==> src/rtl/cp0_irq_ctrl_pkg.sv <==
// rtl/cp0_irq_ctrl_pkg.sv - CP0 op codes, register addresses and STATUS/CAUSE bit positions.
package cp0_irq_ctrl_pkg;

  typedef enum logic [1:0] {
    EXE_CP_NONE   = 2'd0,
    EXE_CP_STORE  = 2'd1,
    EXE_CP0_ERET  = 2'd2,
    EXE_CP_RSVD   = 2'd3
  } cp0_oper_e;

  localparam logic [4:0] CP0_STATUS = 5'd12;
  localparam logic [4:0] CP0_CAUSE  = 5'd13;
  localparam logic [4:0] CP0_EPCR   = 5'd14;
  localparam logic [4:0] CP0_EHBR   = 5'd15;

  localparam int STATUS_IE      = 0;
  localparam int STATUS_EXL     = 1;
  localparam int STATUS_IM_LSB  = 8;
  localparam int CAUSE_IP_LSB   = 8;
  localparam int CAUSE_LAST_LSB = 24;
  localparam int IDX_W          = 4;

endpackage

==> src/rtl/cp0_irq_ctrl_prio_enc.sv <==
// rtl/cp0_irq_ctrl_prio_enc.sv - lowest-index-wins priority encoder (index, valid, one-hot).
import cp0_irq_ctrl_pkg::*;

module irq_prio_enc #(
  parameter int N = 8
) (
  input  logic [N-1:0]     req,
  output logic [IDX_W-1:0] idx,
  output logic             valid,
  output logic [N-1:0]     onehot
);

  // Scan from the top down so the lowest set index is the last assignment.
  always_comb begin
    idx    = '0;
    onehot = '0;
    valid  = |req;
    for (int i = N - 1; i >= 0; i--) begin
      if (req[i]) begin
        idx       = IDX_W'(i);
        onehot    = '0;
        onehot[i] = 1'b1;
      end
    end
  end

endmodule

==> src/rtl/cp0_irq_ctrl.sv <==
// rtl/cp0_irq_ctrl.sv - CP0 register file with multi-line edge-sticky interrupt controller.
// Define VECTORED_IRQ_EN to offset the handler address by the winning line index.
import cp0_irq_ctrl_pkg::*;

module cp0_irq_ctrl #(
  parameter int NUM_IRQ   = 8,
  parameter int VEC_SHIFT = 5
) (
  input  logic               clk,
  input  logic               rst,
  input  logic [1:0]         oper,
  input  logic [4:0]         addr_r,
  output logic [31:0]        data_r,
  input  logic [4:0]         addr_w,
  input  logic [31:0]        data_w,
  input  logic               ir_en,
  input  logic [NUM_IRQ-1:0] irq_in,
  input  logic [31:0]        ret_addr,
  output logic               jump_en,
  output logic [31:0]        jump_addr,
  output logic [NUM_IRQ-1:0] irq_ack
);

  logic [NUM_IRQ-1:0] irq_q, pend, im;
  logic               ie, exl;
  logic [IDX_W-1:0]   last_irq;
  logic [31:0]        epc, ehbr;

  logic [NUM_IRQ-1:0] masked, win_onehot, pend_clr, pend_next;
  logic [IDX_W-1:0]   win_idx;
  logic               win_valid, take, do_store, do_eret;
  logic [31:0]        take_addr, status_val, cause_val;

  irq_prio_enc #(.N(NUM_IRQ)) u_prio (
    .req    (masked),
    .idx    (win_idx),
    .valid  (win_valid),
    .onehot (win_onehot)
  );

  assign masked   = pend & im;
  assign take     = ir_en & ie & ~exl & win_valid;
  assign do_store = ir_en & ~take & (oper == EXE_CP_STORE);
  assign do_eret  = ir_en & ~take & (oper == EXE_CP0_ERET);

`ifdef VECTORED_IRQ_EN
  assign take_addr = ehbr + (32'(win_idx) << VEC_SHIFT);
`else
  assign take_addr = ehbr;
`endif

  // A fresh rising edge re-arms a line even if it is being cleared this cycle.
  always_comb begin
    pend_clr = take ? win_onehot : '0;
    if (do_store && addr_w == CP0_CAUSE)
      pend_clr = pend_clr | data_w[CAUSE_IP_LSB +: NUM_IRQ];
    pend_next = (pend & ~pend_clr) | (irq_in & ~irq_q);
  end

  always_comb begin
    status_val                             = '0;
    status_val[STATUS_IE]                  = ie;
    status_val[STATUS_EXL]                 = exl;
    status_val[STATUS_IM_LSB +: NUM_IRQ]   = im;
    cause_val                              = '0;
    cause_val[CAUSE_IP_LSB +: NUM_IRQ]     = pend;
    cause_val[CAUSE_LAST_LSB +: IDX_W]     = last_irq;
  end

  always_comb begin
    data_r = '0;
    case (addr_r)
      CP0_STATUS: data_r = status_val;
      CP0_CAUSE:  data_r = cause_val;
      CP0_EPCR:   data_r = epc;
      CP0_EHBR:   data_r = ehbr;
      default:    data_r = '0;
    endcase
  end

  always_ff @(posedge clk) begin
    if (rst) begin
      irq_q     <= '0;
      pend      <= '0;
      im        <= '0;
      ie        <= 1'b0;
      exl       <= 1'b0;
      last_irq  <= '0;
      epc       <= '0;
      ehbr      <= '0;
      jump_en   <= 1'b0;
      jump_addr <= '0;
      irq_ack   <= '0;
    end else begin
      irq_q   <= irq_in;
      pend    <= pend_next;
      jump_en <= take | do_eret;
      irq_ack <= take ? win_onehot : '0;
      if (take) begin
        epc       <= ret_addr;
        exl       <= 1'b1;
        last_irq  <= win_idx;
        jump_addr <= take_addr;
      end else if (do_eret) begin
        exl       <= 1'b0;
        jump_addr <= epc;
      end else if (do_store) begin
        case (addr_w)
          CP0_STATUS: begin
            ie  <= data_w[STATUS_IE];
            exl <= data_w[STATUS_EXL];
            im  <= data_w[STATUS_IM_LSB +: NUM_IRQ];
          end
          CP0_EPCR: epc  <= data_w;
          CP0_EHBR: ehbr <= data_w;
          default: ;
        endcase
      end
    end
  end

endmodule
==> config.mk <==
export PLATFORM = asap7
export DESIGN_NAME = cp0_irq_ctrl
export DESIGN_NICKNAME = d
export VERILOG_FILES = /design/src/rtl/cp0_irq_ctrl_pkg.sv /design/src/rtl/cp0_irq_ctrl_prio_enc.sv /design/src/rtl/cp0_irq_ctrl.sv
export SDC_FILE = /design/constraint.sdc
export NUM_CORES = 1
export LEC_CHECK = 0
export ABC_AREA = 1
export BUFFER_PORTS_ARGS = -buffer_cell BUFx2_ASAP7_75t_R
export CAP_MARGIN = 0
export CORE_ASPECT_RATIO = 0.5
export CORE_MARGIN = 1.5
export CORE_UTILIZATION = 35
export CORNER = WC
export CTS_BUF_LIST = BUFx16f_ASAP7_75t_R
export DETAILED_ROUTE_END_ITERATION = 8
export PLACE_DENSITY = 0.67
export SLEW_MARGIN = 20
export SYNTH_ARGS = -nofsm -noshare
export SYNTH_HDL_FRONTEND = slang
export SYNTH_HIERARCHICAL = 1
export SYNTH_MINIMUM_KEEP_SIZE = 0
export SYNTH_SLANG_ARGS = --single-unit
==> constraint.sdc <==
# times in ps, capacitances in fF
create_clock -name clk -period 470 [get_ports clk]
set_input_delay 94 -clock clk [delete_from_list [all_inputs] [get_ports clk]]
set_output_delay 94 -clock clk [all_outputs]
set_load 1 [all_outputs]
### Yosys cells after proc, flatten, opt, wreduce, memory -nomap -nowiden

Cells that the tools add are included.

* ROM bits: 0
* input bits: 87
* bits in writable memories: 0
* memories kept: 0
* bits in latches: 0
* register bits after elaboration: 135
* output and inout port bits: 73

* shift-type cells: 0
* bitwise gates (word level): 17
* equal/unequal tests: 11
* reductions and logical operators: 11
* magnitude comparators: 0
* $mul: 0
* divide/modulo/power cells: 0
* multiplexer cells: 29
* $add $sub $neg: 0

Operators by type and width (count)
* two-way mux 32 bit: 6
* one-hot mux 32 bit (4 select lines): 1
* two-way mux 8 bit: 10
* equality test 5 x 4 -> 1 bit, second input constant: 8
* AND 8 bit: 3
* two-way mux 3 bit: 8
* inverter 8 bit: 2
* bitwise OR 8 bit: 2
* AND reduction 4 bit: 2
* OR reduction 8 bit: 1
* AND 1 bit: 6
* nonzero test 2 bit: 3
* nonzero test 3 bit: 2
* two-way mux 1 bit: 4
* inverter 1 bit: 3
* AND reduction 3 bit: 1
* equality test 2 x 1 -> 1 bit, second input constant: 1
* equality test 2 bit, second input constant: 1
* inequality test 2 bit, second input constant: 1
* AND reduction 2 bit: 1
* logical AND 1 bit: 1
* bitwise OR 1 bit: 1

### Logic depth before layout (Yosys ltp)

Gate-level depths: netlist of run 1.

* depth in word-level cells: 15
* depth in mapped cells: 13
* gate-level depth less buffers: 12

### Modules after synthesis

The synthesis of run 1 kept the hierarchy.

By module, submodules not included
* cp0_irq_ctrl: area an instance 106.332 sq um, instances 1, cells an instance 887
* irq_prio_enc: area an instance 3.616 sq um, instances 1, cells an instance 35

### Worst setup path after synthesis of run 1

Ideal clock, no wire load.

* kind: reg-to-reg
* from: register pend[4]
* to: register ie
* period minus slack after synthesis: 540.5 ps
* arrival: 511.0 ps
* setup slack: -70.5 ps
* path buffers: 1
* required time: 440.5 ps
* library setup time: 29.5 ps
* stages on the path, launching flop included: 14
* cell sequence: DFFHQNx1 NOR2x1 NOR2x2 AND3x4 NAND2x2 NAND2x2 OAI21x1 NOR2x2 NAND2x2 INVx2 NAND2x2 BUFx12f OAI21x1 NOR2x2

* word-level cells in the longest chain between the ends: 8

Ends and longest elaborated chain
* from (decl): RTL line cp0_irq_ctrl.sv:24 `logic [NUM_IRQ-1:0] irq_q, pend, im;`
* from (signal assigned): RTL line cp0_irq_ctrl.sv:96 `pend <= pend_next;`
* AND 8 bit (*): RTL line cp0_irq_ctrl.sv:41 `assign masked = pend & im;`
* net masked[4]: RTL line cp0_irq_ctrl.sv:29 `logic [NUM_IRQ-1:0] masked, win_onehot, pend_clr, pend_next;`
* OR reduction 8 bit (*): RTL line cp0_irq_ctrl_prio_enc.sv:17 `valid = |req;`
* net win_valid: RTL line cp0_irq_ctrl.sv:31 `logic win_valid, take, do_store, do_eret;`
* AND 1 bit (*): RTL line cp0_irq_ctrl.sv:42 `assign take = ir_en & ie & ~exl & win_valid;`
* inverter 1 bit (no line) (*)
* AND 1 bit: RTL line cp0_irq_ctrl.sv:43, cp0_irq_ctrl.sv:44
* AND 1 bit: RTL line cp0_irq_ctrl.sv:44 `assign do_eret = ir_en & ~take & (oper == EXE_CP0_ERET);`
* inverter 1 bit (no line)
* AND reduction 4 bit (no line) (*)
* to (signal assigned): RTL line cp0_irq_ctrl.sv:110 `ie <= data_w[STATUS_IE];`
* to (decl): RTL line cp0_irq_ctrl.sv:25 `logic ie, exl;`

The timed path passes the listed nets; every way through them passes the cells marked *.
A chain may end at the register's enable or synchronous reset.

### Worst setup path after layout of run 1

* from: register im[7]
* to: register ehbr[17]

* word-level cells in the longest chain between the ends: 8

Ends and longest elaborated chain
* from (decl): RTL line cp0_irq_ctrl.sv:24
* from (signal assigned): RTL line cp0_irq_ctrl.sv:112 `im <= data_w[STATUS_IM_LSB +: NUM_IRQ];`
* AND 8 bit (*): RTL line cp0_irq_ctrl.sv:41
* net masked[7]: RTL line cp0_irq_ctrl.sv:29
* OR reduction 8 bit (*): RTL line cp0_irq_ctrl_prio_enc.sv:17
* net win_valid: RTL line cp0_irq_ctrl.sv:31
* AND 1 bit (*): RTL line cp0_irq_ctrl.sv:42
* inverter 1 bit (no line) (*)
* AND 1 bit: RTL line cp0_irq_ctrl.sv:43, cp0_irq_ctrl.sv:44
* AND 1 bit: RTL line cp0_irq_ctrl.sv:44
* inverter 1 bit (no line)
* AND reduction 4 bit (no line) (*)
* to (signal assigned): RTL line cp0_irq_ctrl.sv:115 `CP0_EHBR: ehbr <= data_w;`
* to (decl): RTL line cp0_irq_ctrl.sv:27 `logic [31:0] epc, ehbr;`

Marks and branches as above.

==> run metrics, run 1 <==
outcome finished with violations; failing checks setup timing; clock slew at the register clock pins of the worst setup and hold paths 17 ps; Mapped Cells 922; final antenna diode count 0; Yosys warning count 33; RSZ-0062 raised after global routing true; Final period util 104%; busiest grt layer M3; ys flop type DFFHQNx1; area share of the largest cell type after synthesis 35.8%; final hold slack 41.1 ps; Final setup viols 114; first-pass GRT wire length 4230 um; worst IR drop on VDD 2.92 mV; DRT iter0 DRCs 104; final WL 2910 um; TritonCTS clock tree done; Rows 45; Post-DRT Antenna Nets 0; final net count 1235; Worst Skew 14.2 ps; Area growth syn-to-layout 29.6%; die span in y 15.5 um; share of power burned in registers 40.9%; largest net degree at the start of global routing 41; #FFs+latches synth 135; gr ovfl total 0; Arr. time, crit path 564 ps; Reg area 39.4 sq um; CP peak stage delay 84 ps; Slew @ Worst Pin 213 ps; Clock Latency Late Sink 88 ps; Crit path max-delay family simple AND/OR/NAND/NOR gates; leakage 2330 nW; Residual DRC 0; register area share after synthesis 35.8%; clock buffer depth 2; root buf cell BUFx16f; Tot GR Track Use 7.68%; fillers 1506; Comb power frac 9.3%; clock sink total 135; Crit. Startpoint im[7]; total power 684 uW; Buffers on Ports 159; via count 8583; critical path class flop to flop; power per cell area 4800 mW/mm^2; Yosys cell types 30; Routed WL per cell 2.33 um; CTS Buf Count 17; worst reg2reg setup slack -21 ps; Setup crit start kind flop; Post-CTS Hold Buffers 0; CP Data Required Time 543 ps; slew margin rel. 33.4%; Initial DRT Pass Iterations 4; Critical-path top delay cell DFFHQNx1; syn nets 1009; vias in the first global route 7990; Crit path buffers/inverters 2; Initial Utilization 36.2%; share of cells above drive strength 1 45.3%; sw power 162 uW; Slew Limit Fails 0; M2 GRT Util 15.8%; crit-path max FO 15; cell mode on critical path NAND2x2; Tightest Hold Check Type input port to flop; core area 304 sq um; multi-input combinational cell area 60.8 sq um; M4 Use GR 1.85%; Ports 160; top cells by area, synth DFFHQNx1 36%, OA21x2 9.9%, AOI21x1 9.0%; Mean Syn Cell Area 0.119 sq um; fmax 2040 MHz; Chip Width 28.1 um; die area 436 sq um; Post-Syn Area 110 sq um; M3 usage 16.1%; FFs w/ async S/R, synth 0%; post-layout minimum cycle time 491 ps; PnR worst setup slack -20.7 ps; DR vias/cell 6.87; final hold vios 0; H-tree levels 4; Power Internal 520 uW; area leader, netlist DFFHQNx1; worst flop-to-flop path startpoint im[7]; Worst Hold Launch irq_in[4]; max cap viols 0; Detail Placement HPWL 2110 um; clock power share 49.8%; CP Cell Sequence NOR2x1 > INVx1 > AND3x4 > NAND2x2 > NAND2x2 > OAI21x1 > NOR2x2 > NAND2x2 > BUFx6f > AOI21x1 > OA21x2; Worst setup EP type flop; Routability Congestion 0.554; Sw Share 23.6%
## sequential cells by signal, indices dropped and copies added, names as in the netlist
register   cells
exl            1
jump_addr     32
irq_ack        8
ehbr          32
irq_q          8
ie             1
last_irq       4
jump_en        1
pend           8
epc           32
im             8
## cell usage after synthesis (all sizes together) (2+ instances only)
cell	count
AND2	46
AND3	18
AO21	67
AO22	18
AOI21	85
AOI22	16
BUF	62
DFFHQN	135
INV	156
NAND2	104
NAND3	3
NOR2	74
NOR3	2
OA21	107
OAI21	23
OR2	2
## routing by layer
metal	up-vias	wire length, um
M7	-	0
M6	2	0
M5	2	193
M4	168	202
M3	447	1460
M2	4577	1060
M1	3387	-
## what timing repair did
item / in CTS / in global routing
gates resized for setup: 51 / 44
setup buffers: 8 / 9
pin swaps: 51 / 24
cloned: 6 / 8
endpoints found under the setup margin: 101 / 119
## power by group through the flow
stage                     registers [mW]  clock network (mW)  logic [mW]
after floorplan                    0.287                   0      0.0376
after global placement             0.287                   0      0.0599
after detailed placement           0.287                   0      0.0604
after CTS                          0.280               0.341      0.0629
after global routing               0.280               0.353      0.0664
final                              0.280               0.341      0.0634
## metrics by stage
stage	std cells	setup TNS (ps)	worst slack [ps]	utilization [%]	area, sq um
global placement	1189	-310	-11.9	42.4	129
finish	1250	-1125	-20.7	46.9	142
detailed placement	1189	-922	-19.3	42.4	129
CTS	1234	-777	-19.5	45.7	139
global route	1250	-3270	-41.6	46.9	142
floorplan	922	-2297	-45.8	-	112
## cell usage in the layout, fill, tap and decap left out, types with 3 or more instances in the layout
cell	netlist	routed
OAI21x1	23	23
BUFx12f	1	15
OA21x2	107	107
BUFx6f	3	38
INVx5	0	5
BUFx3	19	9
AO21x1	67	67
NOR2x2	17	26
BUFx2	37	198
NAND2x2	7	36
BUFx16f	0	19
AND3x1	17	16
AND2x2	45	45
DFFHQNx1	135	135
AOI21x1	85	85
INVx3	0	3
NAND3x1	3	3
INVx1	151	150
AO22x1	18	18
NAND2x1	97	68
INVx2	5	11
AOI22x1	16	16
NOR2x1	57	49
## final cells by class
type | instances | share of cell area [%]
multi-input cells | 569 | 42.6
clock buffers | 18 | 4.05
flip-flops and latches | 135 | 27.6
repair buffers | 268 | 18.2
inverters | 156 | 4.88
tie cells | 1 | 0.0307
clock inverters | 13 | 0.686
well taps | 90 | 1.84
## cell families after synthesis
kind of cell | share of synthesized area (%)
other | 0.0398
and+or+nand+nor | 21.8
DFF | 35.8
buffers and inverters | 11.1
AOI/OAI and AO/OA | 31.3
## path summary, 6_finish.rpt
kind | to | depth (start not counted)
worst max-delay path | ehbr[17] | 11
worst min-delay path | irq_q[4] | 2
worst max register to register | ehbr[17] | 11
worst min register to register | pend[2] | 2
Note: power is estimated with default switching activity, not from simulation.
==> inputs of run 2 (changes only) <==
--- a/config.mk
+++ b/config.mk
@@ -5,7 +5,7 @@
 export SDC_FILE = /design/constraint.sdc
 export NUM_CORES = 1
 export LEC_CHECK = 0
-export ABC_AREA = 1
+export ABC_AREA = 0
 export BUFFER_PORTS_ARGS = -buffer_cell BUFx2_ASAP7_75t_R
 export CAP_MARGIN = 0
 export CORE_ASPECT_RATIO = 0.5
==> run 2 against run 1 <==
  * The run still ends with setup timing unresolved
  * Die area decreased by 3.8%
  * Critical path depth decreased by 3
  * Clock skew decreased by 1.3 ps
  * Sequential share of layout area increased by 4.4 points
  * Combinational power decreased by 10%
  * Non-clock buffer count decreased by 45
  * Utilization decreased by 4.6 points
  * Maximum frequency increased by 2.0%
  * Worst hold slack improved by 3.3 ps
  * Total power decreased by 4.7%
  * Synthesized cell count decreased by 9.4%
  * Flip-flop and latch count unchanged
  * Critical endpoint is now ehbr[20]
  * Largest power group unchanged
==> run metrics, run 2 <==
power per cell area 5300 mW/mm^2; syn nets 922; Routability Congestion 0.571; final hold vios 0; max cap viols 0; Post-CTS Hold Buffers 0; H-tree levels 4; cell mode on critical path OR2x2; Crit path max-delay family simple AND/OR/NAND/NOR gates; FFs w/ async S/R, synth 0%; Post-DP Area 115 sq um; Rows 44; hold depth 2; Crit path buffers/inverters 1; failing checks setup timing; ys flop type DFFHQNx1; final WL 2780 um; DRT iter0 DRCs 165; Setup crit start kind flop; clock slew at the register clock pins of the worst setup and hold paths 16 ps; RSZ-0062 raised after global routing true; Buffers on Ports 159; Routed WL per cell 2.60 um; critical path class flop to flop; vias in the first global route 7654; Non-Filler Instances 1066; clock buffer depth 2; r2r endpoint ehbr[20]; core area 291 sq um; Yosys warning count 33; Initial DRT Pass Iterations 4; Initial Utilization 36.2%; clock sink total 135; CP Data Required Time 539 ps; Worst Skew 12.9 ps; first-pass GRT wire length 4050 um; worst IR drop on VDD 2.96 mV; commonest non-fill, non-tap cell in the layout BUFx2; Clock Latency Late Sink 87 ps; leakage 1810 nW; hold endpoint irq_q[0]; CTS Buf Count 17; Area growth syn-to-layout 17.0%; top cells by area, synth DFFHQNx1 37%, OA211x2 8.7%, NAND2x1 5.4%; Final setup viols 39; final net count 1055; gr ovfl total 0; root buf cell BUFx16f; Largest regs ehbr x32, epc x32, jump_addr x32; post-layout utilization of the core 42.3%; Critical-path top delay cell DFFHQNx1; Post-DRT Antenna Nets 0; Slew @ Worst Pin 126 ps; Post-Syn Area 105 sq um; Reg area 39.4 sq um; Reg2Reg Depth 8; Slew Limit Fails 0; register area share after synthesis 37.5%; die area 419 sq um; PnR worst setup slack -11.0 ps; Detail Placement HPWL 1970 um; Yosys cell types 35; final instance area 123 sq um; Ports 160; CP Cell Sequence NOR2x1 > OR4x2 > OR2x2 > AND3x2 > OR3x2 > BUFx6f > OR2x2 > OA211x2; crit-path max FO 15; fmax 2080 MHz; most frequent cells in the layout 190 x BUFx2, 135 x DFFHQNx1, 106 x INVx1; via count 8175; dpl cells 1028; CP peak stage delay 82 ps; #FFs+latches synth 135; Final period util 102%; share of cells above drive strength 1 50.2%; TNS Setup -256 ps; area share of the largest cell type after synthesis 37.5%; slew margin rel. 60.5%; area leader, netlist DFFHQNx1; Mapped Cells 835; Worst Hold Launch irq_in[0]; Tightest Hold Check Type input port to flop; largest net degree at the start of global routing 42; multi-input combinational cell area 51.4 sq um; Commonest cells post-synth 135 x DFFHQNx1, 105 x INVx1, 78 x OA211x2; TritonCTS clock tree done; count leader, synth DFFHQNx1; die span in y 15.3 um; Residual DRC 0; DR vias/cell 7.67; final antenna diode count 0; worst flop-to-flop path startpoint im[2]; final hold slack 44.4 ps; Mean Syn Cell Area 0.126 sq um; post-layout minimum cycle time 481 ps; fillers 1371; Arr. time, crit path 550 ps; worst reg2reg setup slack -11 ps; Worst setup EP type flop; outcome finished with violations; Tot GR Track Use 7.72%; Chip Width 27.5 um
run 2: cell count changes after synthesis, moves of 34 or more:
cell	previous run	this run
AO21x1	67	6
AOI21x1	85	16
BUFx2	37	71
INVx1	151	105
NOR2x1	57	21
OA211x2	0	78
OA21x2	107	51
run 2: repair_timing:
action,CTS,global route
setup endpoints to repair,57,98
pin swaps,5,63
gates cloned,3,3
hold endpoints to repair,0,0
setup buffers,0,3
gates resized for setup,9,18
run 2: worst max-delay path by stage:
| stage | from | to | slack, ps | cells past startpoint |
|---|---|---|---|---|
| 6_report | im[2] | ehbr[20] | -11 | 8 |
| 5_1_grt | im[2] | epc[1] | -23 | 9 |
| 4_1_cts | pend[2] | ehbr[30] | -6 | 8 |
| 3_5_place_dp | pend[2] | ehbr[27] | -9 | 8 |
| 3_3_place_gp | pend[2] | ehbr[25] | -3 | 8 |
| 2_1_floorplan | im[0] | ehbr[11] | -48 | 10 |
run 2: metrics by stage:
| stage | setup WS [ps] | power (mW) |
|---|---|---|
| 4_1_cts | -6.41 | 0.653 |
| 3_3_place_gp | -2.66 | 0.343 |
| 2_1_floorplan | -48.1 | 0.323 |
| 3_5_place_dp | -9.37 | 0.344 |
| 6_report | -11.0 | 0.652 |
| 5_1_grt | -22.7 | 0.666 |
run 2: cell type report:
class	count	area share [%]
Tie cell	1	0.0356
Clock inverter	12	0.546
Sequential cell	135	32.0
Tap cell	88	2.09
Inverter	107	3.88
Clock buffer	17	4.44
Multi-Input combinational cell	483	41.8
Timing Repair Buffer	223	15.2
run 2: power by group:
part | leakage [nW] | switching (mW) | internal [mW]
combinational | 1340 | 0.0268 | 0.0288
sequential | 350 | 0.00289 | 0.278
clock | 128 | 0.116 | 0.198
run 2: cell families after synthesis:
kind of cell	synth area share, %
simple gates	22.6
other cells	0.0416
compound gates	25.3
buf+inv	14.7
flops	37.5
run 2: per-layer routing:
layer / GRT usage, % / up-vias / wire length (um)
M1: - / 3084 / -
M2: 16.1 / 4396 / 1010
M3: 15.9 / 521 / 1360
M4: 2.02 / 174 / 219
M5: 3.51 / 0 / 190
M6: 0 / 0 / 0
M7: 0 / - / 0
==> inputs of run 3 (changes only) <==
--- a/config.mk
+++ b/config.mk
@@ -14,7 +14,7 @@
 export CORNER = WC
 export CTS_BUF_LIST = BUFx16f_ASAP7_75t_R
 export DETAILED_ROUTE_END_ITERATION = 8
-export PLACE_DENSITY = 0.67
+export PLACE_DENSITY = 0.61
 export SLEW_MARGIN = 20
 export SYNTH_ARGS = -nofsm -noshare
 export SYNTH_HDL_FRONTEND = slang
==> run 3 against run 2 <==
  * The flow still finishes with violations (setup timing)
  * Cell area about the same
  * Global-route usage increased by 0.22 points
  * Sequential share of layout area about the same
  * Register-to-register slack about the same
  * Total power increased by 1.3%
  * Clock skew decreased by 0.90 ps
  * Via count decreased by 0.78%
  * Die area unchanged
  * Clock power increased by 2%
  * Flip-flop and latch count unchanged
  * Cell count increased by 0.56%
  * First-iteration DRC count increased by 28%
  * Critical endpoint is now ehbr[6]
  * Largest power group unchanged
==> run metrics, run 3 (same netlist as run 2, synthesis figures left out) <==
Tightest Hold Check Type input port to flop; Tot GR Track Use 7.95%; Worst Skew 12.0 ps; Setup crit start kind flop; RSZ-0062 raised after global routing true; Sw Share 22.9%; Ports 160; vias in the first global route 7557; clock power share 48.7%; Slew Limit Fails 0; Largest regs ehbr x32, epc x32, jump_addr x32; critical path class flop to flop; Rows 44; first-pass GRT wire length 4110 um; slew margin rel. 65.0%; Worst setup EP type flop; commonest non-fill, non-tap cell in the layout BUFx2; Slew @ Worst Pin 112 ps; Crit. Startpoint pend[2]; H-tree levels 4; worst reg2reg setup slack -10 ps; max cap viols 0; multi-input combinational cell area 51.4 sq um; Reg area 39.4 sq um; largest net degree at the start of global routing 43; clock slew at the register clock pins of the worst setup and hold paths 16 ps; final net count 1058; post-layout minimum cycle time 480 ps; Worst Setup EP ehbr[6]; DP Worst Slack -13.2 ps; power per cell area 5370 mW/mm^2; Routed WL per cell 2.65 um; Comb power frac 8.7%; Chip Width 27.5 um; PnR worst setup slack -10.1 ps; share of cells above drive strength 1 50.4%; TritonCTS clock tree done; Non-Filler Instances 1072; clock sink total 135; r2r endpoint ehbr[6]; failing checks setup timing; Initial DRT Pass Iterations 4; final WL 2840 um; Detail Placement HPWL 2020 um; root buf cell BUFx16f; crit-path max FO 15; die span in y 15.3 um; via count 8111; fillers 1393; final hold vios 0; gr ovfl total 0; worst IR drop on VDD 3.33 mV; Residual DRC 0; Final setup viols 44; Reg2Reg Depth 8; most frequent cells in the layout 195 x BUFx2, 135 x DFFHQNx1, 108 x INVx1; outcome finished with violations; worst flop-to-flop path startpoint pend[2]; leakage 1800 nW; Clock Latency Late Sink 87 ps; Post-CTS Hold Buffers 0; Area growth syn-to-layout 17.0%; DRT iter0 DRCs 212; final antenna diode count 0; Post-DRT Antenna Nets 0; Routability Congestion 0.553; CTS Buf Count 17; Arr. time, crit path 554 ps; Buffers on Ports 159; die area 419 sq um; share of power burned in registers 42.6%; Initial Utilization 36.2%; post-layout utilization of the core 42.3%; sw power 151 uW; Final period util 102%; Power Internal 507 uW; core area 291 sq um; final hold slack 44.0 ps; DR vias/cell 7.57; fmax 2080 MHz; CP Data Required Time 544 ps; dpl cells 1034; clock buffer depth 2
-- run 3: layer usage --
| metal | vias up | wire [um] | track usage (%) |
|---|---|---|---|
| M4 | 167 | 247 | 2.53 |
| M3 | 506 | 1320 | 15.4 |
| M1 | 3093 | - | - |
| M2 | 4343 | 1050 | 17.0 |
| M7 | - | 0 | 0 |
| M6 | 0 | 0 | 0 |
| M5 | 2 | 216 | 3.96 |
-- run 3: layout make-up --
cell class                 instances  share of cell area [%]
multi-input combinational        483                    41.8
sequential                       135                    32.0
timing repair buffer             226                    15.0
clock buffer                      17                    4.44
inverter                         107                    3.87
tap                               88                    2.09
clock inverter                    15                   0.724
tie                                1                  0.0356
-- run 3: what timing repair did --
action | CTS | global route
endpoints found under the hold margin | 0 | 0
pin swaps | 7 | 4
setup buffers | 0 | 1
resized for setup | 12 | 8
cloned | 3 | 2
setup endpoints to repair | 74 | 79
-- run 3: worst min path at each step --
stage | startpoint | end | cells past startpoint
after floorplan | epc[24] | epc[24] | 1
after global placement | irq_q[0] | pend[0] | 1
after detailed placement | irq_q[0] | pend[0] | 1
after CTS | irq_in[4] | irq_q[4] | 2
after global routing | irq_in[2] | irq_q[2] | 2
final | irq_in[4] | irq_q[4] | 2
-- run 3: power by group through the flow --
stage                     logic (mW)  registers [mW]  clock network (mW)
after CTS                     0.0572           0.281               0.324
final                         0.0573           0.281               0.321
after global routing          0.0602           0.281               0.335
after global placement        0.0562           0.288                   0
after detailed placement      0.0565           0.288                   0
after floorplan               0.0347           0.288                   0
-- run 3: stage by stage --
step	cell area (sq um)	total power, mW	TNS, ps
6_report	123	0.660	-212
5_1_grt	123	0.676	-707
4_1_cts	122	0.662	-193
3_5_place_dp	115	0.345	-359
3_3_place_gp	115	0.344	-262
2_1_floorplan	106	0.323	-2016
-- run 3: worst max-delay path, cell delays in order, from the launching register on --
cell and delay [ps]:
DFFHQNx1 82, NOR2x1 27, OR4x2 75, OR2x2 41
AND3x2 34, OR3x2 69, BUFx6f 45, OR2x2 41
OA211x2 53
